File: src/rtl/prog_interval_counter.sv
// Programmable interval counter: loads a value from the switch interface,
// then counts it down to zero, up to it, or free-runs, one step per
// prescaled tick. Start/pause/resume control with tick and done strobes.
//
// state   | meaning
// --------+---------------------------------------------------------
// S_IDLE  | loaded or reset, waiting for start
// S_RUN   | prescaler advancing, count steps on each tick
// S_PAUSE | counting suspended, count and prescaler frozen
// S_DONE  | terminal count reached, count holds, waiting for load/start
module prog_interval_counter #(
    parameter int WIDTH    = 16,
    parameter int TICK_DIV = 100_000_000
) (
    input  logic             clk,
    input  logic             rst,
    input  logic [WIDTH-1:0] load_val,
    input  logic             load,
    input  logic             start,
    input  logic             pause,
    input  logic [1:0]       mode,
    output logic [WIDTH-1:0] count,
    output logic             running,
    output logic             tick,
    output logic             done
);

    typedef enum logic [1:0] {S_IDLE, S_RUN, S_PAUSE, S_DONE} state_t;

    localparam int PW = (TICK_DIV > 1) ? $clog2(TICK_DIV) : 1;
    localparam logic [PW-1:0]    PRESC_LAST = PW'(TICK_DIV - 1);
    localparam logic [WIDTH-1:0] CNT_MAX    = '1;
    localparam logic [WIDTH-1:0] CNT_ONE    = WIDTH'(1);
    localparam logic [1:0]       MODE_UP    = 2'b01;
    localparam logic [1:0]       MODE_FREE  = 2'b10;

    state_t           state_q, state_d;
    logic [WIDTH-1:0] count_q, count_d;
    logic [WIDTH-1:0] target_q, target_d;
    logic [PW-1:0]    presc_q, presc_d;
    logic [1:0]       mode_q, mode_d;
    logic             done_q, done_d;

    logic             tick_w;
    logic [WIDTH-1:0] count_inc;
    logic [WIDTH-1:0] count_dec;

    assign tick_w    = (state_q == S_RUN) && (presc_q == PRESC_LAST);
    assign count_inc = count_q + CNT_ONE;
    assign count_dec = count_q - CNT_ONE;

    // Next-state, counting and strobe logic; load > start > pause outside RUN,
    // only pause has any effect inside RUN.
    always_comb begin
        state_d  = state_q;
        count_d  = count_q;
        target_d = target_q;
        presc_d  = presc_q;
        mode_d   = mode_q;
        done_d   = 1'b0;

        case (state_q)
            S_RUN: begin
                if (tick_w) begin
                    presc_d = '0;
                end else if (!pause) begin
                    presc_d = presc_q + 1'b1;
                end

                if (pause) begin
                    state_d = S_PAUSE;
                end

                // A terminal step wins over a coincident pause.
                if (tick_w) begin
                    case (mode_q)
                        MODE_UP: begin
                            count_d = count_inc;
                            if (count_inc == target_q) begin
                                state_d = S_DONE;
                                done_d  = 1'b1;
                            end
                        end
                        MODE_FREE: begin
                            count_d = count_inc;
                            if (count_q == CNT_MAX) begin
                                done_d = 1'b1;
                            end
                        end
                        default: begin
                            count_d = count_dec;
                            if (count_q == CNT_ONE) begin
                                state_d = S_DONE;
                                done_d  = 1'b1;
                            end
                        end
                    endcase
                end
            end

            default: begin
                if (load) begin
                    target_d = load_val;
                    count_d  = load_val;
                    presc_d  = '0;
                    state_d  = S_IDLE;
                end else if (start) begin
                    if (state_q == S_PAUSE) begin
                        state_d = S_RUN;
                    end else begin
                        mode_d  = mode;
                        presc_d = '0;
                        if ((mode == MODE_UP) || (mode == MODE_FREE)) begin
                            count_d = '0;
                        end else begin
                            count_d = target_q;
                        end
                        // Nothing to count towards: finish without a tick.
                        if ((mode != MODE_FREE) && (target_q == '0)) begin
                            state_d = S_DONE;
                            done_d  = 1'b1;
                        end else begin
                            state_d = S_RUN;
                        end
                    end
                end
            end
        endcase
    end

    // State registers with asynchronous reset.
    always_ff @(posedge clk or posedge rst) begin
        if (rst) begin
            state_q  <= S_IDLE;
            count_q  <= '0;
            target_q <= '0;
            presc_q  <= '0;
            mode_q   <= 2'b00;
            done_q   <= 1'b0;
        end else begin
            state_q  <= state_d;
            count_q  <= count_d;
            target_q <= target_d;
            presc_q  <= presc_d;
            mode_q   <= mode_d;
            done_q   <= done_d;
        end
    end

    assign count   = count_q;
    assign running = (state_q == S_RUN);
    assign tick    = tick_w;
    assign done    = done_q;

endmodule

File: config.mk
export PLATFORM = ihp-sg13g2
export DESIGN_NAME = prog_interval_counter
export DESIGN_NICKNAME = d
export VERILOG_FILES = /design/src/rtl/prog_interval_counter.sv
export SDC_FILE = /design/constraint.sdc
export NUM_CORES = 1
export LEC_CHECK = 0
export CAP_MARGIN = 20
export CORE_UTILIZATION = 45
export CTS_BUF_LIST = sg13g2_buf_4 sg13g2_buf_8 sg13g2_buf_16
export CTS_CLUSTER_DIAMETER = 60
export DETAILED_ROUTE_END_ITERATION = 8
export DONT_BUFFER_PORTS = 1
export PLACE_DENSITY = 0.72
export SYNTH_ARGS = -nofsm -noshare
export SYNTH_HDL_FRONTEND = slang
export SYNTH_SLANG_ARGS = --single-unit
File: constraint.sdc
create_clock -name clk -period 3 [get_ports clk]
set_input_delay 0.15 -clock clk [delete_from_list [all_inputs] [get_ports clk]]
set_output_delay 0.15 -clock clk [all_outputs]
set_load 0.03 [all_outputs]
Word level (Yosys, flattened, before mapping):

Index checks and enable logic that the tools add are counted.
Widths: inputs -> output; s select.

* $add $sub $neg: 3
* multiply operators: 0
* div/mod/pow operators: 0
* $lt $le $gt $ge: 0
* equality and inequality tests: 14
* shift operators: 0
* muxes and demuxes: 33
* bitwise gates (word level): 3
* reduce and logical (&&, ||, !) cells: 10

Operators with widths (number)
* $mux 27: 6
* $mux 16: 7
* $add 27x1->27 const B: 1
* $eq 27x27->1 const B: 1
* $mux 2: 9
* $add 16x1->16 const B: 1
* $eq 16x1->1 const B: 1
* $eq 16x16->1: 1
* $eq 16x16->1 const B: 1
* $logic_not 16->1: 1
* $sub 16x1->16 const B: 1
* $mux 1: 9
* $eq 2x1->1 const B: 3
* $eq 2x2->1 const B: 3
* $reduce_and 3->1: 2
* $pmux 2 s2: 1
* $reduce_and 4->1: 1
* $ne 3x2->1 const B: 1
* $ne 3x3->1 const B: 1
* $not 1->1: 3
* $reduce_bool 3->1: 1
* $logic_and 1x1->1: 2
* $ne 2x1->1 const B: 1
* $ne 2x2->1 const B: 1
* 4 further kinds: 4

* flip-flop bits (word level): 64
* bits in latches: 0
* memory bits (writable): 0
* bits in read-only memories: 0
* input bits: 23
* output and inout port bits: 19
* word-level logic and storage cells: 69
* memories: 0

Longest topological paths before layout:

Gate-level depths: netlist of the first run.

* depth after elaboration: 7
* mapped depth: 13
* depth with buffers taken out: 9

Least setup slack after synthesis of the first run:

OpenSTA, ideal clock, no wires.

* kind: reg2reg
* from: reg count_q[2], in the netlist count[2]
* to: reg state_q[0]
* setup time: 0.127 ns
* data arrival time: 1.452 ns
* required time: 2.873 ns
* setup slack: 1.422 ns
* stages on the path, launching flop included: 10
* buffers on the path: 2
* clock period less this slack: 1.578 ns
* cells stage by stage: dfrbpq_1 -> buf_4 -> nand4_1 -> or2_1 -> buf_2 -> nor3_2 -> xnor2_1 -> nand4_1 -> or4_1 -> a22oi_1

* cells in the longest elaborated chain, start to end: 6
* elaborated cells between the ends (all ways): 8
* classes of those cells: add/sub: 1; eq/ne: 2; mux: 5

RTL lines
* from (decl): line 38 `logic [WIDTH-1:0] count_q, count_d;`
* from (signal assigned): line 142 `count_q <= count_d;`
* $add 16x1->16: line 49 `assign count_inc = count_q + CNT_ONE;`
* $eq 16x16->1: line 79 `if (count_inc == target_q) begin`
* $mux 2: line 79
* $pmux 2 s2 *: line 76 `case (mode_q)`
* $mux 2 *: line 75 `if (tick_w) begin`
* $mux 2 *: line 62 `case (state_q)`
* to (signal assigned): line 141 `state_q <= state_d;`
* to (decl): line 37 `state_t state_q, state_d;`

Every way passes the cells marked *; elsewhere a longest branch is shown, timed or not.
A chain may end at the register's enable or synchronous reset.

Final worst setup path of the first run:

* from: reg presc_q[0]
* to: reg count_q[1], in the netlist count[1]

* cells in the longest elaborated chain, start to end: 4

RTL lines
* from (decl): line 40 `logic [PW-1:0] presc_q, presc_d;`
* from (signal assigned): line 144 `presc_q <= presc_d;`
* $eq 27x27->1: line 48 `assign tick_w = (state_q == S_RUN) && (presc_q == PRESC_LAST);`
* $logic_and 1x1->1: line 48
* $ne 2x1->1 (no line)
* $reduce_and 3->1 (no line)

Every way passes these cells.

==> reports/metrics.sh, run 1 <==
RUN_STATUS='complete, but fails checks'
VIOLATIONS='max-fanout violations'
CTS-ROOT-BUF='sg13g2_buf_4'
NUM_ANTENNA_CELLS=0
DRT_ITER0_MARKERS=300
CLOCK_POWER_SHARE_PCT=26.5
VIAS=4001
PERIOD_SHARE_PCT=68.58
WL_PER_CELL_UM=28.66
GRT_FIRST_PASS_WIRELENGTH_UM=25900
NUMBER_OF_I_O_PINS=42
POWERDENSITY_nW_PER_UM2=474.3
H-TREE-DEPTH=4
DIEAREA_SQ_UM=27990
WELL_TAP_COUNT=0
COMB_POWER_SHARE_PCT=31.8
REMAINING_DRC_ERRORS=0
CLOCK_TREE.BUFFER_DEPTH=2
CTS_BUFFERS=17
POSTSYNTHREGISTERBITS=64
NETLIST.AREA_LEADER.SHARE_PCT=39.81
DESIGN_POWER_TOTAL_mW=4.190
SYNTH_AREA_PER_CELL_SQ_UM=15.09
HOLD_VIOLATIONS=0
WORST-R2R-SETUP-SLACK_NS=0.94
P_SW_SHARE_PCT=32.14
SYNTH.LARGEST_AREA_CELL='sg13g2_dfrbpq_1'
TRITONCTS_NUM_SINKS=64
P_LEAK_nW=566.7
GRT_SETUP_UNREPAIRED='no'
VERT_DIE_DIM_UM=167.3
DETAIL_ROUTE.VIAS_PER_CELL=7.157
GRT_PASS1_VIAS=3963
POWER_SWITCHING_mW=1.347
DP.FINAL_HPWL_UM=12070
WORST_SKEW_PAIR_LATER_PIN_LATENCY_NS=0.45
POST_SYNTHESIS_CELL_TYPE_COUNT=34
SYN_NETS=545
NUM-FILL-CELLS=935
FINAL_NET_COUNT=584
DRV_FANOUT=1
TIMING.CRITICAL_PATH.SLOWEST_CELL_DELAY_NS=0.38
CLKTRANSATPATHREGS_NS=0.03
POWER.SHARE.SEQUENTIAL_PCT=41.7
MOST-COMMON-LAYOUT-CELLS='sg13g2_dfrbpq_1, sg13g2_o21ai_1, sg13g2_nor2_1, sg13g2_buf_1, sg13g2_nand2_1'
CORE_AREA_SQ_UM=16960
SYN_INST=522
FIN_WORST_SKEW_NS=0.005260
MAXIMUM_NUMBER_OF_PINS_ON_ONE_NET_BEFORE_GLOBAL_ROUTE_REPAIR=17
INITIAL_UTILIZATION_PCT=46.43
GP_CONGESTION=0.4974
YOSYS-TOP-CELLS-AREA='sg13g2_dfrbpq_1, sg13g2_o21ai_1, sg13g2_mux2_1'
MIN_PERIOD_NS=2.057
AREA_GROWTH_SYN_TO_LAYOUT_PCT=12.16
FINAL_ANTENNA_NET_COUNT=0
MAIN_SYNTH_FF_TYPE='sg13g2_dfrbpq_1'
WORST_IR_DROP_VDD_V=0.004534
SETUP_CP_TYPE='register to register'
SYNTH_AREA_SQ_UM=7876
POWER_REPORT.INTERNAL_TOTAL_mW=2.843
CAP_VIOLATIONS=0
CP.ARRIVAL_NS=2.38
YS.WARNINGS.COUNT=1
IO_BUFFERS=0
TIMING_MAX_TRANSITION_VIOLATIONS_FINAL=0
SYNTH-SEQ-AREA-SHARE_PCT=39.81
FINALSETUPVIOLCOUNT=0
SLEW_HEADROOM_PCT=83.25
CPMAXSTAGEDELAYCELL='sg13g2_or4_1'
POST_CTS_REPAIR_TIMING_SETUP_BUFFER_COUNT=0
WORSTSETUPENDPOINTTYPE='register'
DIE_X_UM=167.3
LAUNCHING_ELEMENT_TYPE_OF_THE_CRITICAL_PATH='register'
REQUIRED_NS=3.33
TRITONCTS='done'
CRIT_BUF_INV=2
CRIT_FANOUT=8
GRT_ANTENNA_BEFORE_REPAIR=0
GRT.OVERFLOW.TOTAL=0
HOLD_PATH_CLASS='input port to register'
CLOCK.FMAX_MHz=486.0
FIN_SETUP_TNS_NS=0
WORST_PIN_SLEW_NS=0.4200
LAYOUT_COMMONEST_CELL='sg13g2_dfrbpq_1'
GRT_UTIL_ALL_LAYERS_PCT=8.013
ROWS=34
CP_TOP_FAMILY='simple AND/OR/NAND/NOR gates'
ROUTE.FINAL.WIRE_LENGTH_UM=16020
LAYOUT-DRIVE-GT1-SHARE_PCT=5.009
DRTPASS1ITERATIONS=4
TIMING.CRITICAL_PATH.CELLS='and3_1 > nand4_1 > or4_1 > and2_2 > or2_1 > buf_1 > buf_1 > o21ai_1 > o21ai_1'
## synthesized netlist by cell type (2+ instances only)
cell type	count
sg13g2_mux2_1	27
sg13g2_dfrbpq_1	64
sg13g2_buf_8	5
sg13g2_a21oi_1	23
sg13g2_nor4_1	13
sg13g2_nand2_1	36
sg13g2_and4_1	3
sg13g2_nand3_1	24
sg13g2_nor2_1	41
sg13g2_nor3_2	4
sg13g2_and2_1	21
sg13g2_nor2b_1	9
sg13g2_and3_1	5
sg13g2_buf_2	11
sg13g2_a22oi_1	15
sg13g2_a21oi_2	2
sg13g2_or2_1	7
sg13g2_buf_4	4
sg13g2_xnor2_1	14
sg13g2_nand3b_1	11
sg13g2_xor2_1	11
sg13g2_a221oi_1	12
sg13g2_inv_1	15
sg13g2_or4_1	2
sg13g2_o21ai_1	60
sg13g2_a21o_1	9
sg13g2_or3_1	2
sg13g2_nand4_1	18
sg13g2_nor3_1	20
sg13g2_buf_1	27
sg13g2_nand2b_1	4
## flip-flops by register name, indices dropped and copies added (netlist names)
signal    count
count        16
done          1
mode_q        2
presc_q      27
state_q       2
target_q     16
## stage by stage
step / cells / setup WS (ns) / hold slack [ns] / area, sq um / utilization [%]
after CTS: 559 / 0.9608 / 0.01006 / 8834 / 52.07
after global routing: 559 / 0.8044 / 0.01104 / 8834 / 52.07
after global placement: 516 / 1.059 / 0.2501 / 7669 / 45.21
final: 559 / 0.9426 / 0.02399 / 8834 / 52.07
after detailed placement: 516 / 0.9753 / 0.2509 / 7669 / 45.21
after floorplan: 522 / 1.422 / 0.2456 / 7876 / -
## cell families after synthesis
logic type | Yosys count | synth area share (%)
and+or+nand+nor | 222 | 26.10
muxes | 27 | 6.220
AOI/OAI and AO/OA | 121 | 15.66
xor gates and xnor gates | 25 | 4.608
buffers and inverters | 63 | 7.602
DFF | 64 | 39.81
## what timing repair did
action | in CTS | in global routing
hold buffers | 26 | 0
gates resized for setup | 0 | 0
hold endpoints to repair | 54 | 0
## area by class of cell
| cell class | count | area, sq um | share of cell area, % |
|---|---|---|---|
| clock buffer | 17 | 740.3 | 8.380 |
| inverter | 15 | 81.65 | 0.9242 |
| multi-input combinational | 395 | 4142 | 46.89 |
| sequential | 64 | 3135 | 35.49 |
| timing repair buffer | 68 | 734.8 | 8.318 |
## power by group through the flow
stage / Sequential, mW / Combinational [mW] / Clock [mW]
finish: 1.75 / 1.33 / 1.11
floorplan: 1.68 / 1.14 / 0
global route: 1.78 / 1.48 / 1.17
global placement: 1.76 / 1.24 / 0
detailed placement: 1.76 / 1.27 / 0
CTS: 1.75 / 1.32 / 1.13
## path summary, 6_finish.rpt
check | endpoint | startpoint | cells after the start
setup reg to reg | count[1] | presc_q[0] | 9
hold reg to reg | presc_q[7] | presc_q[7] | 1
setup / recovery | count[1] | presc_q[0] | 9
hold / removal | presc_q[17] | start | 5
min in group asynchronous | count[5] | rst | 2
max in group asynchronous | target_q[9] | rst | 5
## worst min-delay path: cells and delay by family
kind | cells | cell delay [ns]
AO/OA/AOI/OAI | 1 | 0.04
AND/OR/NAND/NOR | 4 | 0.25
## metal layers
metal	vias up	GRT usage [%]	wire [um]
Metal1	1978	-	-
Metal2	1879	21.12	8528
Metal3	141	11.67	6604
Metal4	3	0.4389	850
Metal5	-	0	38
(Power assumes the default switching activity.)
==> run 2: changes to the inputs <==
==> constraint.sdc (replaced) <==
create_clock -name clk -period 2.1 [get_ports clk]
set_input_delay 0.105 -clock clk [delete_from_list [all_inputs] [get_ports clk]]
set_output_delay 0.105 -clock clk [all_outputs]
set_load 0.03 [all_outputs]
==> reports/metrics.sh, run 2 (synthesis gave the netlist of run 1 again) <==
VIAS=4024  # +0.57%
FINAL_ANTENNA_NET_COUNT=0  # unchanged
GP_CONGESTION=0.4890  # -1.7%
WELL_TAP_COUNT=0  # unchanged
ROUTE.FINAL.WIRE_LENGTH_UM=16590  # +3.5%
IO_BUFFERS=0  # unchanged
REQUIRED_NS=2.43  # -0.90 ns
GRT_ANTENNA_BEFORE_REPAIR=0  # unchanged
POWER.SHARE.SEQUENTIAL_PCT=40.5  # -1.2 points
REMAINING_DRC_ERRORS=0  # unchanged
TIMING.CRITICAL_PATH.SLOWEST_CELL_DELAY_NS=0.36  # -0.02 ns
NUMBER_OF_FLIP_FLOPS_UNDER_THE_LARGEST_REGISTER_NAME=27  # unchanged
FINALSETUPVIOLCOUNT=0  # unchanged
P_LEAK_nW=552.8  # -2.5%
VIOLATIONS='max-fanout violations'
DR_WL_METAL4_UM=644  # -24%
NUM_ANTENNA_CELLS=0  # unchanged
AREA_GROWTH_SYN_TO_LAYOUT_PCT=13.31
TIMING.CRITICAL_PATH.CELLS='and3_1 > nand4_1 > or4_1 > and2_2 > or2_1 > buf_1 > o21ai_1 > o21ai_1'
TRITONCTS_NUM_SINKS=64  # unchanged
METAL2WIRELENGTH_UM=9312  # +9.2%
CLOCK_POWER_SHARE_PCT=26.3  # -0.2 points
WL_PER_CELL_UM=29.05  # +1.3%
DETAIL_ROUTE.VIAS_PER_CELL=7.047  # -1.5%
LAYOUT_COMMONEST_CELL='sg13g2_dfrbpq_1'
H-TREE-DEPTH=4  # unchanged
CAP_VIOLATIONS=0  # unchanged
WORST_SKEW_PAIR_LATER_PIN_LATENCY_NS=0.45  # about the same
DRT_ITER0_MARKERS=278  # -7.3%
GRT_UTIL_ALL_LAYERS_PCT=8.257  # +0.24 points
FIN_SETUP_TNS_NS=0  # unchanged
POWER_REPORT.INTERNAL_TOTAL_mW=4.094  # +44%
NUMBER_OF_I_O_PINS=42  # unchanged
VERT_DIE_DIM_UM=167.3  # unchanged
GRT.OVERFLOW.TOTAL=0  # unchanged
CRIT_FANOUT=8  # unchanged
FINAL_NET_COUNT=596  # +2.1%
P_SW_SHARE_PCT=32.51  # +0.37 points
GRT_FIRST_PASS_WIRELENGTH_UM=26560  # +2.6%
HOLD_VIOLATIONS=0  # unchanged
CTS_BUFFERS=17  # unchanged
CP.ARRIVAL_NS=2.24  # -0.14 ns
FIN_WORST_SKEW_NS=0.002425  # -0.002835 ns
MIN_PERIOD_NS=1.908  # -0.1490 ns
WORSTSETUPENDPOINTTYPE='register'
DIE_X_UM=167.3  # unchanged
DRTPASS1ITERATIONS=4  # unchanged
CORE_AREA_SQ_UM=16960  # unchanged
CLKTRANSATPATHREGS_NS=0.04  # about the same
POST_CTS_REPAIR_TIMING_SETUP_BUFFER_COUNT=0  # unchanged
SLEW_HEADROOM_PCT=81.41  # -1.8 points
FINAL_UTIL_PCT=52.61  # +0.53 points
MIN_DELAY_PATH_DEPTH=5  # unchanged
CPMAXSTAGEDELAYCELL='sg13g2_or4_1'
CTS-ROOT-BUF='sg13g2_buf_4'
ROWS=34  # unchanged
CLOCK_TREE.BUFFER_DEPTH=2  # unchanged
MOST-COMMON-LAYOUT-CELLS='sg13g2_dfrbpq_1, sg13g2_o21ai_1, sg13g2_buf_1, sg13g2_nor2_1, sg13g2_nand2_1'
CRITICAL_PATH.MOST_COMMON_CELL='sg13g2_o21ai_1'
MAXIMUM_NUMBER_OF_PINS_ON_ONE_NET_BEFORE_GLOBAL_ROUTE_REPAIR=17  # unchanged
WORST_IR_DROP_VDD_V=0.007711  # +70%
TIMING_MAX_TRANSITION_VIOLATIONS_FINAL=0  # unchanged
LAUNCHING_ELEMENT_TYPE_OF_THE_CRITICAL_PATH='register'
COMB_POWER_SHARE_PCT=33.2  # +1.4 points
GRT_PASS1_VIAS=3949  # -0.35%
HOLD_PATH_CLASS='input port to register'
LAYOUT-DRIVE-GT1-SHARE_PCT=5.254  # +0.24 points
DP.FINAL_HPWL_UM=12350  # +2.3%
POWER_SWITCHING_mW=1.972  # +46%
GRT_SETUP_UNREPAIRED='no'
FF2FF_PATH_DEPTH=8  # -1
POWERDENSITY_nW_PER_UM2=679.7  # +43%
DIEAREA_SQ_UM=27990  # unchanged
BIGGEST_REGISTER='presc_q'
WORST_PIN_SLEW_NS=0.4662  # +0.04624 ns
PERIOD_SHARE_PCT=90.88  # +22 points
ROUTE.METAL3.WL_UM=6628  # +0.36%
RUN_STATUS='complete, but fails checks'
DRV_FANOUT=1  # unchanged
INITIAL_UTILIZATION_PCT=46.43  # unchanged
CLOCK.FMAX_MHz=524.0  # +7.8%
SETUP_CP_TYPE='register to register'
TRITONCTS='done'
==> run 2: power by group through the flow <==
stage / sequential, mW / clock (mW) / combinational, mW
detailed placement: 2.47 / 0 / 1.91
CTS: 2.45 / 1.62 / 1.99
global placement: 2.46 / 0 / 1.86
global route: 2.50 / 1.67 / 2.22
finish: 2.46 / 1.60 / 2.01
floorplan: 2.40 / 0 / 1.63
==> run 2: critical path: cells and delay by family (launching register included) <==
family	cells	cell delay, ns
DFF	1	0.26
and+or+nand+nor	5	1.12
AOI/OAI and AO/OA	2	0.22
buffers and inverters	1	0.19
==> run 2: layout make-up <==
| class | count | area, sq um |
|---|---|---|
| Fill cell | 981 | 8040 |
| Inverter | 15 | 81.65 |
| Timing Repair Buffer | 80 | 825.6 |
| Clock buffer | 17 | 740.3 |
| Multi-Input combinational cell | 395 | 4142 |
| Sequential cell | 64 | 3135 |
==> run 2: repair_timing <==
action | CTS | global route
hold buffers | 26 | 0
gates resized for setup | 0 | 0
endpoints found under the hold margin | 50 | 0
==> run 2: final timing paths <==
check | from | end | slack (ns)
worst min-delay path | start | presc_q[17] | 0.008
worst max-delay path | presc_q[0] | count[14] | 0.19
worst max register to register | presc_q[0] | count[14] | 0.19
max in group asynchronous | rst | presc_q[5] | 1.19
worst min register to register | presc_q[7] | presc_q[7] | 0.31
min in group asynchronous | rst | count[12] | 0.35
==> run 2: per-layer routing <==
metal   GRT usage [%]  vias to the layer above  share of wire, %
Metal1              -                     2016                 -
Metal2          22.16                     1883                56
Metal3          11.81                      123                40
Metal4         0.3414                        2               3.9
Metal5              0                        -                 0
==> run 2: through the flow <==
stage          area, sq um  worst slack, ns  total power, mW  hold slack [ns]  instances
2_1_floorplan         7876           0.5216            4.026           0.2006        522
3_3_place_gp          7760           0.3420            4.320           0.2054        528
3_5_place_dp          7760           0.2674            4.377           0.2164        528
4_1_cts               8925           0.2227            6.054         0.003124        571
5_1_grt               8925          0.04567            6.391          0.03721        571
6_report              8925           0.1916            6.066         0.008186        571
